**config.mk**
```make
export PLATFORM = asap7
export DESIGN_NAME = player_ctrl_flat
export DESIGN_NICKNAME = d
export VERILOG_FILES = /design/src/rtl/player_pkg.sv /design/src/rtl/player_ctrl_if.sv /design/src/rtl/player_ctrl_frame_timer.sv /design/src/rtl/player_ctrl.sv /design/src/flat_wrapper.sv
export SDC_FILE = /design/constraint.sdc
export NUM_CORES = 1
export LEC_CHECK = 0
export ABC_CLOCK_PERIOD_IN_PS = 279
export BUFFER_PORTS_ARGS = -buffer_cell BUFx2_ASAP7_75t_R
export CAP_MARGIN = 20
export CORE_ASPECT_RATIO = 2
export CORE_MARGIN = 1.2
export CORE_UTILIZATION = 30
export CORNER = BC
export DETAILED_ROUTE_END_ITERATION = 12
export HOLD_SLACK_MARGIN = 6.0
export PLACE_DENSITY = 0.56
export RECOVER_POWER = 25
export SYNTH_ARGS = -nofsm -noshare
export SYNTH_HDL_FRONTEND = slang
export SYNTH_SLANG_ARGS = --single-unit
```
**constraint.sdc**
```tcl
# times in ps, capacitances in fF
create_clock -name clk -period 279 [get_ports clk]
set_input_delay 27.9 -clock clk [delete_from_list [all_inputs] [get_ports clk]]
set_output_delay 27.9 -clock clk [all_outputs]
set_load 1 [all_outputs]
```
**src/rtl/player_pkg.sv**
```systemverilog
// player_pkg: shared definitions for the player sequencing controller.
// Holds the life-cycle state encoding, the default frame/lives constants
// used as parameter defaults by player_ctrl, and a small sizing helper.
package player_pkg;

    // Player life-cycle states; dbg_state on the interface carries this type.
    typedef enum logic [2:0] {
        ALIVE = 3'd0,
        SHOOT = 3'd1,
        HIT   = 3'd2,
        INV   = 3'd3,
        DEAD  = 3'd4
    } player_state_e;

    localparam int DEF_INIT_LIVES   = 3;
    localparam int DEF_HIT_FRAMES   = 30;
    localparam int DEF_INV_FRAMES   = 60;
    localparam int DEF_SPEED_FRAMES = 150;
    localparam int DEF_SHOT_TIMEOUT = 90;
    localparam int DEF_BLINK_LOG2   = 2;

    // Largest of three frame limits; sizes the shared state timer.
    function automatic int max3(input int a, input int b, input int c);
        int m;
        m = (a > b) ? a : b;
        return (m > c) ? m : c;
    endfunction

endpackage

```
**src/rtl/player_ctrl_if.sv**
```systemverilog
// player_ctrl_if: bundles the keyboard/game-event inputs and the mover,
// rope, draw and game-FSM outputs of player_ctrl.
//   slave  : the controller (consumes inputs, drives outputs)
//   master : the surrounding game logic / testbench
// Pulse protocol: startOfFrame, speedPickup, ropeDone and shotReq are
// single-clk strobes sampled on the rising clock edge; every other signal is
// a level. There is no back-pressure: a strobe is consumed in the clk it is
// high, or ignored if the current state does not accept it.
interface player_ctrl_if;
    import player_pkg::*;

    logic          startOfFrame;
    logic          rightKey;
    logic          leftKey;
    logic          shootKey;
    logic          ballHit;
    logic          speedPickup;
    logic          ropeDone;

    logic          rightArrow;
    logic          leftArrow;
    logic          superSpeed;
    logic          shotReq;
    logic          playerVisible;
    logic [2:0]    lives;
    logic          gameOver;
    player_state_e dbg_state;

    modport slave (
        input  startOfFrame, rightKey, leftKey, shootKey, ballHit,
               speedPickup, ropeDone,
        output rightArrow, leftArrow, superSpeed, shotReq, playerVisible,
               lives, gameOver, dbg_state
    );

    modport master (
        output startOfFrame, rightKey, leftKey, shootKey, ballHit,
               speedPickup, ropeDone,
        input  rightArrow, leftArrow, superSpeed, shotReq, playerVisible,
               lives, gameOver, dbg_state
    );

endinterface

```
**src/rtl/player_ctrl_frame_timer.sv**
```systemverilog
// frame_timer: loadable down-counter stepped by the start-of-frame strobe.
//   load / load_val : reload the count (wins over a same-clk frame step)
//   start_of_frame  : decrement, saturating at zero
//   cnt_nxt         : the value the counter takes at this clock edge
//   done            : this frame strobe is the last one of the loaded span
//                     (count is 1 and a frame step arrives)
module frame_timer #(
    parameter int W = 8
) (
    input  logic         clk,
    input  logic         resetN,
    input  logic         load,
    input  logic [W-1:0] load_val,
    input  logic         start_of_frame,
    output logic [W-1:0] cnt_nxt,
    output logic         done
);

    logic [W-1:0] cnt_q;
    logic [W-1:0] cnt_d;

    always_comb begin
        cnt_d = cnt_q;
        if (load) begin
            cnt_d = load_val;
        end else if (start_of_frame && (cnt_q != '0)) begin
            cnt_d = cnt_q - W'(1);
        end
    end

    // Depends only on the flop and the strobe, never on load, so the owner
    // can use it to pick the next state without forming a loop.
    assign done    = start_of_frame && (cnt_q == W'(1));
    assign cnt_nxt = cnt_d;

    always_ff @(posedge clk or negedge resetN) begin
        if (!resetN) begin
            cnt_q <= '0;
        end else begin
            cnt_q <= cnt_d;
        end
    end

endmodule

```
**src/rtl/player_ctrl.sv**
```systemverilog
// player_ctrl: player sprite sequencing controller.
// Gates arrow keys into the mover, issues rope shot requests, runs the
// ALIVE/SHOOT/HIT/INV/DEAD life cycle, owns lives, game-over and the
// super-speed timer. All outputs are flops (one clk after the inputs).
//   clk, resetN : clock, asynchronous active-low reset
//   bus         : player_ctrl_if.slave (inputs, outputs, dbg_state)
module player_ctrl
    import player_pkg::*;
#(
    parameter int INIT_LIVES   = DEF_INIT_LIVES,
    parameter int HIT_FRAMES   = DEF_HIT_FRAMES,
    parameter int INV_FRAMES   = DEF_INV_FRAMES,
    parameter int SPEED_FRAMES = DEF_SPEED_FRAMES,
    parameter int SHOT_TIMEOUT = DEF_SHOT_TIMEOUT,
    parameter int BLINK_LOG2   = DEF_BLINK_LOG2
) (
    input logic           clk,
    input logic           resetN,
    player_ctrl_if.slave  bus
);

    localparam int ST_W  = $clog2(max3(HIT_FRAMES, INV_FRAMES, SHOT_TIMEOUT) + 1);
    localparam int SPD_W = $clog2(SPEED_FRAMES + 1);

    localparam logic [ST_W-1:0]  HIT_L     = ST_W'(HIT_FRAMES);
    localparam logic [ST_W-1:0]  INV_L     = ST_W'(INV_FRAMES);
    localparam logic [ST_W-1:0]  SHOT_L    = ST_W'(SHOT_TIMEOUT);
    localparam logic [SPD_W-1:0] SPD_L     = SPD_W'(SPEED_FRAMES);
    localparam logic [2:0]       LIVES_RST = 3'(INIT_LIVES);

    // Frame span of each timed state; the timer is reloaded with this on
    // entry, which doubles as "clear the state frame counter".
    function automatic logic [ST_W-1:0] state_limit(input player_state_e s);
        case (s)
            SHOOT:   return SHOT_L;
            HIT:     return HIT_L;
            INV:     return INV_L;
            default: return '0;
        endcase
    endfunction

    player_state_e state_q, state_d;
    logic [2:0]    lives_q, lives_d;
    logic          game_over_q, game_over_d;
    logic          shoot_prev_q;
    logic          right_arrow_q, right_arrow_d;
    logic          left_arrow_q, left_arrow_d;
    logic          super_speed_q, super_speed_d;
    logic          shot_req_q, shot_req_d;
    logic          visible_q, visible_d;

    logic             hit_take;
    logic             shoot_edge;
    logic             move_en;
    logic             st_load;
    logic [ST_W-1:0]  st_load_val;
    logic [ST_W-1:0]  st_nxt;
    logic             st_done;
    logic [ST_W-1:0]  st_elapsed;
    logic             spd_load;
    logic [SPD_W-1:0] spd_load_val;
    logic [SPD_W-1:0] spd_nxt;
    logic             spd_done;

    frame_timer #(.W(ST_W)) u_state_timer (
        .clk            (clk),
        .resetN         (resetN),
        .load           (st_load),
        .load_val       (st_load_val),
        .start_of_frame (bus.startOfFrame),
        .cnt_nxt        (st_nxt),
        .done           (st_done)
    );

    frame_timer #(.W(SPD_W)) u_speed_timer (
        .clk            (clk),
        .resetN         (resetN),
        .load           (spd_load),
        .load_val       (spd_load_val),
        .start_of_frame (bus.startOfFrame),
        .cnt_nxt        (spd_nxt),
        .done           (spd_done)
    );

    // Next state, lives, game-over and timer reloads.
    always_comb begin
        state_d      = state_q;
        lives_d      = lives_q;
        game_over_d  = game_over_q;
        shot_req_d   = 1'b0;
        spd_load     = 1'b0;
        spd_load_val = '0;
        hit_take     = bus.ballHit && ((state_q == ALIVE) || (state_q == SHOOT));
        shoot_edge   = bus.shootKey && !shoot_prev_q;

        case (state_q)
            ALIVE: begin
                if (!hit_take && shoot_edge) begin
                    state_d    = SHOOT;
                    shot_req_d = 1'b1;
                end
            end
            SHOOT: begin
                if (!hit_take && (bus.ropeDone || st_done)) begin
                    state_d = ALIVE;
                end
            end
            HIT: begin
                if (st_done) begin
                    state_d = INV;
                end
            end
            INV: begin
                if (st_done) begin
                    state_d = ALIVE;
                end
            end
            DEAD:    state_d = DEAD;
            default: state_d = ALIVE;
        endcase

        // A hit overrides whatever the case above chose this clk.
        if (hit_take) begin
            spd_load     = 1'b1;
            spd_load_val = '0;
            if (lives_q > 3'd1) begin
                lives_d = lives_q - 3'd1;
                state_d = HIT;
            end else begin
                lives_d     = '0;
                game_over_d = 1'b1;
                state_d     = DEAD;
            end
        end else if (bus.speedPickup &&
                     ((state_q == ALIVE) || (state_q == SHOOT) || (state_q == INV))) begin
            spd_load     = 1'b1;
            spd_load_val = SPD_L;
        end

        st_load     = (state_d != state_q);
        st_load_val = state_limit(state_d);
    end

    // Output terms, evaluated against the state and counts being registered
    // this edge so outputs always agree with dbg_state.
    always_comb begin
        move_en       = (state_d == ALIVE) || (state_d == INV);
        right_arrow_d = move_en && bus.rightKey && !bus.leftKey;
        left_arrow_d  = move_en && bus.leftKey && !bus.rightKey;
        super_speed_d = (spd_nxt != '0);
        st_elapsed    = state_limit(state_d) - st_nxt;
        if ((state_d == HIT) || (state_d == INV)) begin
            visible_d = !st_elapsed[BLINK_LOG2];
        end else begin
            visible_d = 1'b1;
        end
    end

    always_ff @(posedge clk or negedge resetN) begin
        if (!resetN) begin
            state_q       <= ALIVE;
            lives_q       <= LIVES_RST;
            game_over_q   <= 1'b0;
            shoot_prev_q  <= 1'b0;
            right_arrow_q <= 1'b0;
            left_arrow_q  <= 1'b0;
            super_speed_q <= 1'b0;
            shot_req_q    <= 1'b0;
            visible_q     <= 1'b1;
        end else begin
            state_q       <= state_d;
            lives_q       <= lives_d;
            game_over_q   <= game_over_d;
            shoot_prev_q  <= bus.shootKey;
            right_arrow_q <= right_arrow_d;
            left_arrow_q  <= left_arrow_d;
            super_speed_q <= super_speed_d;
            shot_req_q    <= shot_req_d;
            visible_q     <= visible_d;
        end
    end

    assign bus.rightArrow    = right_arrow_q;
    assign bus.leftArrow     = left_arrow_q;
    assign bus.superSpeed    = super_speed_q;
    assign bus.shotReq       = shot_req_q;
    assign bus.playerVisible = visible_q;
    assign bus.lives         = lives_q;
    assign bus.gameOver      = game_over_q;
    assign bus.dbg_state     = state_q;

    // Speed expiry is read from the count itself; only one elapsed bit
    // drives the blink.
    logic unused_ok;
    assign unused_ok = ^{1'b0, spd_done, st_elapsed};

endmodule

```
**src/flat_wrapper.sv**
```systemverilog
// flat-port wrapper written by rule: the top's interface ports become plain ports
module player_ctrl_flat import player_pkg::*;
#(
    parameter int INIT_LIVES   = DEF_INIT_LIVES,
    parameter int HIT_FRAMES   = DEF_HIT_FRAMES,
    parameter int INV_FRAMES   = DEF_INV_FRAMES,
    parameter int SPEED_FRAMES = DEF_SPEED_FRAMES,
    parameter int SHOT_TIMEOUT = DEF_SHOT_TIMEOUT,
    parameter int BLINK_LOG2   = DEF_BLINK_LOG2
)
  (clk, resetN, bus_startOfFrame, bus_rightKey, bus_leftKey, bus_shootKey, bus_ballHit, bus_speedPickup, bus_ropeDone, bus_rightArrow, bus_leftArrow, bus_superSpeed, bus_shotReq, bus_playerVisible, bus_lives, bus_gameOver, bus_dbg_state);
  player_ctrl_if bus_i ();
  input logic clk;
  input logic resetN;
  input wire logic [$bits(bus_i.startOfFrame)-1:0] bus_startOfFrame;
  input wire logic [$bits(bus_i.rightKey)-1:0] bus_rightKey;
  input wire logic [$bits(bus_i.leftKey)-1:0] bus_leftKey;
  input wire logic [$bits(bus_i.shootKey)-1:0] bus_shootKey;
  input wire logic [$bits(bus_i.ballHit)-1:0] bus_ballHit;
  input wire logic [$bits(bus_i.speedPickup)-1:0] bus_speedPickup;
  input wire logic [$bits(bus_i.ropeDone)-1:0] bus_ropeDone;
  output wire logic [$bits(bus_i.rightArrow)-1:0] bus_rightArrow;
  output wire logic [$bits(bus_i.leftArrow)-1:0] bus_leftArrow;
  output wire logic [$bits(bus_i.superSpeed)-1:0] bus_superSpeed;
  output wire logic [$bits(bus_i.shotReq)-1:0] bus_shotReq;
  output wire logic [$bits(bus_i.playerVisible)-1:0] bus_playerVisible;
  output wire logic [$bits(bus_i.lives)-1:0] bus_lives;
  output wire logic [$bits(bus_i.gameOver)-1:0] bus_gameOver;
  output wire logic [$bits(bus_i.dbg_state)-1:0] bus_dbg_state;
  assign bus_i.startOfFrame = bus_startOfFrame;
  assign bus_i.rightKey = bus_rightKey;
  assign bus_i.leftKey = bus_leftKey;
  assign bus_i.shootKey = bus_shootKey;
  assign bus_i.ballHit = bus_ballHit;
  assign bus_i.speedPickup = bus_speedPickup;
  assign bus_i.ropeDone = bus_ropeDone;
  assign bus_rightArrow = bus_i.rightArrow;
  assign bus_leftArrow = bus_i.leftArrow;
  assign bus_superSpeed = bus_i.superSpeed;
  assign bus_shotReq = bus_i.shotReq;
  assign bus_playerVisible = bus_i.playerVisible;
  assign bus_lives = bus_i.lives;
  assign bus_gameOver = bus_i.gameOver;
  assign bus_dbg_state = bus_i.dbg_state;
  player_ctrl #(.INIT_LIVES(INIT_LIVES), .HIT_FRAMES(HIT_FRAMES), .INV_FRAMES(INV_FRAMES), .SPEED_FRAMES(SPEED_FRAMES), .SHOT_TIMEOUT(SHOT_TIMEOUT), .BLINK_LOG2(BLINK_LOG2)) u_core (.clk(clk), .resetN(resetN), .bus(bus_i));
endmodule
```
Word level (Yosys, flattened, before mapping)
Index checks and enable logic that the tools add are counted.
Widths: inputs -> output; s select.

storage, ports and cells
  register bits after elaboration = 28
  latch bits = 0
  bits in writable memories = 0
  bits in read-only memories = 0
  input port bits = 9
  output and inout bits = 12
  logic and storage cells = 74
  memories kept = 0

operators by class
  add/sub/neg operators = 4
  $mul = 0
  div/mod/pow operators = 0
  magnitude comparators = 1
  equality and inequality tests = 9
  shifts and indexed selects = 0
  mux-type cells = 20
  bitwise operators = 1
  reductions and logical operators = 28

operators with widths
  cell                 number
  $mux 8               4
  $mux 3               7
  $pmux 7 s3           1
  $reduce_bool 8->1    2
  $pmux 3 s5           1
  $mux 7               2
  $eq 3x2->1 const B   4
  $logic_and 1x1->1    12
  $sub 8x1->8 const B  1
  $eq 7x1->1 const B   1
  $reduce_bool 7->1    1
  $sub 7x1->7 const B  1
  $eq 3x1->1 const B   2
  $logic_not 3->1      2
  $logic_not 1->1      5
  $logic_or 1x1->1     5
  $mux 1               5
  $eq 3x3->1 const B   1
  $gt 3x1->1 const B   1
  $ne 3x3->1           1
  $sub 3x1->3 const B  1
  $sub 3x3->3          1
  $reduce_and 2->1     1
  $not 1->1            1

Longest topological paths before layout
  depth after elaboration = 14
  gate-level depth with buffers = 9
  mapped depth without buffers = 8

Cells and area by module
A second synthesis with hierarchy kept.

unflattened totals
  cell total of the unflattened synthesis = 191
  area total of the unflattened synthesis = 26.448 um^2

by module, submodules not included
  module                              instances  cells an instance  area an instance (um^2)  sequential area each (um^2)
  player_ctrl                         1          91                 11.941                   4.928
  frame_timer (u_core.u_speed_timer)  1          56                 7.786                    3.033
  frame_timer (u_core.u_state_timer)  1          44                 6.721                    2.654

Worst setup path after synthesis
OpenSTA, ideal clock, no wires.

  path type = register -> register
  start point = register u_core.u_state_timer.cnt_q[1]
  end point = register u_core.visible_q (netlist: u_core.bus.playerVisible)
  library setup time = 15.2 ps
  arrival = 217.6 ps
  data required time = 263.8 ps
  slack = 46.2 ps
  stages on the path, launching flop included = 9
  path buffers = 1
  clock period less this slack = 232.8 ps
  cell sequence = DFFASRHQNx1 -> NAND2x2 -> OR5x1 -> AO22x2 -> BUFx6f -> OA211x2 -> OA211x2 -> AO21x1 -> AOI21x1

on the way
  longest elaborated chain between the ends = 13
  elaborated cells on any way between the ends = 23
  classes of those cells = add/sub (2); eq/ne (5); mux (9); reduce/logical (7)

ends and longest elaborated chain
  what                                      line                                   RTL
  start, declared                           player_ctrl_frame_timer.sv:19          logic [W-1:0] cnt_q;
  start signal, assigned                    player_ctrl_frame_timer.sv:40          cnt_q <= cnt_d;
  $eq 7x1->1 (*)                            player_ctrl_frame_timer.sv:33          assign done = start_of_frame && (cnt_q == W'(1));
  $logic_and 1x1->1 (*)                     player_ctrl_frame_timer.sv:33
  $logic_or 1x1->1                          player_ctrl.sv:104                     if (!hit_take && (bus.ropeDone || st_done)) begin
  $logic_and 1x1->1                         player_ctrl.sv:104
  $mux 3                                    player_ctrl.sv:104
  $pmux 3 s5 (*)                            player_ctrl.sv:96                      case (state_q)
  $mux 3 (*)                                player_ctrl.sv:123                     if (hit_take) begin
  net u_core.state_d[1]                     player_ctrl.sv:42                      player_state_e state_q, state_d;
  $eq 3x2->1 or $eq 3x1->1 (tied branches)  player_ctrl.sv:34, player_ctrl.sv:152
  $pmux 7 s3                                player_ctrl.sv:34                      case (s)
  $mux 7                                    player_ctrl_frame_timer.sv:24          if (load) begin
  $sub 3x3->3                               player_ctrl.sv:151                     st_elapsed = state_limit(state_d) - st_nxt;
  $logic_not 1->1                           player_ctrl.sv:153                     visible_d = !st_elapsed[BLINK_LOG2];
  $mux 1 (*)                                player_ctrl.sv:152                     if ((state_d == HIT) || (state_d == INV)) begin
  net u_core.visible_d                      player_ctrl.sv:50                      logic visible_q, visible_d;
  end signal, assigned                      player_ctrl.sv:179                     visible_q <= visible_d;
  end, declared                             player_ctrl.sv:50

Mark *: on every way through the listed nets, which the timed path passes. The rest lies on a longest branch.
A chain may end at the register's enable or synchronous reset.

Worst setup path after layout
  start point = register u_core.u_state_timer.cnt_q[1]
  end point = register u_core.visible_q (netlist: u_core.bus.playerVisible)

on the way
  longest elaborated chain between the ends = 13
  elaborated cells on any way between the ends = 23
  classes of those cells = add/sub (2); eq/ne (5); mux (9); reduce/logical (7)

ends and longest elaborated chain
  what                                      line
  $eq 7x1->1                                player_ctrl_frame_timer.sv:33
  $logic_and 1x1->1                         player_ctrl_frame_timer.sv:33
  $logic_or 1x1->1                          player_ctrl.sv:104
  $logic_and 1x1->1                         player_ctrl.sv:104
  $mux 3                                    player_ctrl.sv:104
  $pmux 3 s5                                player_ctrl.sv:96
  $mux 3                                    player_ctrl.sv:123
  $eq 3x2->1 or $eq 3x1->1 (tied branches)  player_ctrl.sv:34, player_ctrl.sv:152
  $pmux 7 s3                                player_ctrl.sv:34
  $mux 7                                    player_ctrl_frame_timer.sv:24
  $sub 3x3->3                               player_ctrl.sv:151
  $logic_not 1->1                           player_ctrl.sv:153
  $mux 1 (*)                                player_ctrl.sv:152
  net u_core.visible_d                      player_ctrl.sv:50

Marks and branches as above.

==> qor.txt <==
Result of the run = finished clean
Seq cells post-synth = 28
Net count reported at finish = 237
Average footprint of a synthesized cell = 0.1403 sq um
Number of fill cells = 409
Total of endpoints with negative setup slack in the final report = 0
Area of the multi-input gates = 11.85 sq um
Final-report max-slew violation count = 0
First-pass GRT wire length = 770 um
Sum of M4 wire segment lengths after detailed routing = 21 um
Fraction of layout cells with a size suffix above 1 = 33.92%
Clock Sink Count = 28
Combined global-route utilization of all metal layers = 4.543%
Hold violation count in the final report = 0
Crit Path Class = flop to flop
Static Leak = 14.99 nW
Post-detailed-route count of antenna-violating nets = 0
Post-CTS setup-driven buffer insertion count = 0
Most frequent cells in the layout = INVx1_ASAP7_75t_R (28), DFFASRHQNx1_ASAP7_75t_R (28), TIEHIx1_ASAP7_75t_R (28)
Pwr/cell area = 22,040 nW/um^2
Via density per instance = 5.091
Initial core utilization = 30.94%
Crit path DAT = 269 ps
Max VDD drop = 0.003137 V
Max-Slew Margin vs Limit = 69.43%
Router iterations before antenna repair = 2
Area used by sequential logic in the layout = 10.61 sq um
Setup repair after global routing missed its margin = no
Critical path peak fanout = 9
Routed length per placed instance = 1.417 um
Global placer's final weighted congestion = 0.4798
Number of global-route vias before repair = 1,625
Worst hold path class = input pin to flop
Final wirelength = 452 um
Row cnt = 46
Fin Clk Skew = 2.627 ps
Clock transition at the registers of the reported paths = 23 ps
Non-filler instance count after layout = 319
Upper clock frequency limit = 4214 MHz
Detailed placement HPWL = 365.9 um
Cell count after synthesis = 173
Hold depth = 3
Violation count after the first detailed-route iteration = 19
Final antenna diode count = 0
Synth cell types = 33
Register area share after synthesis = 43.72%
Maximum number of pins on one net before global-route repair = 29
Startpoint of the worst hold path = bus_leftKey
H-tree level count = 1
Kind of end point of the critical path = flop
CP Data Required Time = 311 ps
Cell Area, Synth = 24.28 sq um
Sink of the worst hold path = u_core.bus.leftArrow
Endpoint of the worst-slack reg-to-reg timing path = u_core.bus.playerVisible
Setup slack of the worst register-to-register path = 42 ps
Syn. warnings = 1
Buffers from clock root to sink, at most = 2
Cell chosen for the clock root = BUFx4_ASAP7_75t_R
Worst setup SP type = flop
Depth of the worst register-to-register path = 7
Count of port buffers added during placement = 20
M2 Routed Length = 151 um
GR Overflow Total = 0
Slew at the pin with the worst max-slew slack = 97.82 ps
Number of buffers inserted during clock tree synthesis = 3
Worst-Skew Late Latency = 42 ps
I/O pin cnt = 21
Amount of wire on M3 after detailed routing = 264 um
Die area = 132.5 sq um
Worst reg2reg startpoint = u_core.u_state_timer.cnt_q[1]
Final critical-path required period = 237.3 ps
Height of the chip = 15.12 um
Area added between synthesis and finish = 23.72%
Max Used Layer = M5
Cell Count Post-Placement = 308
Standard cell core area = 78.47 sq um
CTS tree = built
DRC violations left = 0
Max-cap violations = 0
Vias after detailed routing = 1,624
Share of the clock period used by the worst path = 85.06%
Total negative setup slack = 0 ps
Die Span X = 8.760 um
==> worst max path at each step <==
stage	slack (ps)	startpoint	depth (start not counted)	to
after CTS	41	u_core.u_state_timer.cnt_q[4]	7	u_core.bus.playerVisible
after floorplan	46	u_core.u_state_timer.cnt_q[1]	8	u_core.bus.playerVisible
after global routing	36	u_core.u_state_timer.cnt_q[4]	7	u_core.bus.playerVisible
after global placement	44	u_core.u_state_timer.cnt_q[4]	7	u_core.bus.playerVisible
after detailed placement	42	u_core.u_state_timer.cnt_q[4]	7	u_core.bus.playerVisible
final	42	u_core.u_state_timer.cnt_q[1]	7	u_core.bus.playerVisible
==> report_power, final <==
group          leakage (nW)  internal (mW)  switching (mW)  total [mW]
sequential             3.12          0.193          0.0596       0.253
combinational          11.6          0.184           0.149       0.333
clock                 0.277         0.0282          0.0484      0.0765
total                  15.0          0.405           0.257       0.662
==> state kept, by name, summed over array words and instances (netlist names), 3 cells and up <==
name                        count
u_core.bus.dbg_state            3
u_core.u_state_timer.cnt_q      7
u_core.bus.lives                3
u_core.u_speed_timer.cnt_q      8
==> cells by family after synthesis <==
| logic type | Yosys count | synth area share [%] |
|---|---|---|
| buffers and inverters | 33 | 7.267 |
| other | 1 | 0.1802 |
| flip-flops | 28 | 43.72 |
| XOR/XNOR | 7 | 4.625 |
| AO/OA/AOI/OAI | 46 | 20.78 |
| AND/OR/NAND/NOR | 58 | 23.42 |
==> stage by stage <==
stage / utilization [%] / area, sq um / power [mW] / setup WS [ps] / hold WS, ps
after global placement: 37.14 / 29.15 / 0.5891 / 44.18 / 29.94
after global routing: 38.28 / 30.03 / 0.6900 / 35.78 / 6.543
after floorplan: - / 25.46 / 0.5479 / 46.21 / 2.108
final: 38.28 / 30.03 / 0.6620 / 41.69 / 6.228
after CTS: 38.28 / 30.03 / 0.6669 / 41.27 / 6.360
after detailed placement: 37.14 / 29.15 / 0.5891 / 42.47 / 30.26
==> Yosys cell counts <==
| cell | instances | area [sq um] |
|---|---|---|
| AO32x1_ASAP7_75t_R | 2 | 0.2333 |
| DFFASRHQNx1_ASAP7_75t_R | 28 | 10.61 |
| AND3x1_ASAP7_75t_R | 8 | 0.6998 |
| AOI21x1_ASAP7_75t_R | 7 | 0.8165 |
| OR2x4_ASAP7_75t_R | 1 | 0.1166 |
| INVx1_ASAP7_75t_R | 28 | 1.225 |
| OA211x2_ASAP7_75t_R | 4 | 0.4666 |
| OR2x2_ASAP7_75t_R | 2 | 0.1750 |
| BUFx2_ASAP7_75t_R | 1 | 0.07290 |
| AO22x2_ASAP7_75t_R | 1 | 0.1458 |
| OA21x2_ASAP7_75t_R | 12 | 1.225 |
| NOR2x1_ASAP7_75t_R | 6 | 0.5249 |
| AO22x1_ASAP7_75t_R | 2 | 0.2624 |
| XNOR2x2_ASAP7_75t_R | 6 | 0.9623 |
| AND4x2_ASAP7_75t_R | 1 | 0.1166 |
| OR3x1_ASAP7_75t_R | 4 | 0.3499 |
| AO21x1_ASAP7_75t_R | 13 | 1.137 |
| OR5x1_ASAP7_75t_R | 2 | 0.2333 |
| NAND2x1_ASAP7_75t_R | 10 | 0.8748 |
| OAI21x1_ASAP7_75t_R | 3 | 0.3499 |
| NAND2x2_ASAP7_75t_R | 1 | 0.1458 |
| OR4x1_ASAP7_75t_R | 1 | 0.1021 |
| AND5x2_ASAP7_75t_R | 1 | 0.2916 |
| BUFx3_ASAP7_75t_R | 2 | 0.1750 |
| AND4x1_ASAP7_75t_R | 6 | 0.6124 |
| TIEHIx1_ASAP7_75t_R | 1 | 0.04374 |
| NOR3x1_ASAP7_75t_R | 1 | 0.1604 |
| XOR2x2_ASAP7_75t_R | 1 | 0.1604 |
| AND2x4_ASAP7_75t_R | 1 | 0.1458 |
| AOI211x1_ASAP7_75t_R | 1 | 0.1750 |
| AND2x2_ASAP7_75t_R | 13 | 1.137 |
| AO31x2_ASAP7_75t_R | 1 | 0.2333 |
| BUFx6f_ASAP7_75t_R | 2 | 0.2916 |
==> worst max-delay path, stage by stage (launching register included) <==
cell and delay [ps]:
DFFASRHQNx1_ASAP7_75t_R 59, NAND2x2_ASAP7_75t_R 8, OR5x1_ASAP7_75t_R 46, OA211x2_ASAP7_75t_R 29, OA21x2_ASAP7_75t_R 26, OA211x2_ASAP7_75t_R 32
AO21x1_ASAP7_75t_R 18, AOI21x1_ASAP7_75t_R 8
==> layout make-up <==
| type | count | area share (%) |
|---|---|---|
| tie | 28 | 4.078 |
| clock inverter | 1 | 0.2427 |
| tap | 92 | 8.932 |
| clock buffer | 3 | 1.019 |
| inverter | 28 | 4.078 |
| timing repair buffer | 28 | 6.845 |
| multi-input combinational | 111 | 39.47 |
| sequential | 28 | 35.34 |
==> repair_timing <==
action	CTS	global route
endpoints found under the hold margin	28	0
hold buffers	7	0
resized for setup	0	0
==> layer usage <==
layer | vias to the layer above | GRT usage, %
M1 | 661 | -
M6 | 0 | 0
M3 | 45 | 10.74
M4 | 12 | 1.174
M2 | 906 | 8.040
M7 | - | 0
M5 | 0 | 1.846
No activity file was read; power rests on OpenSTA's default activity.
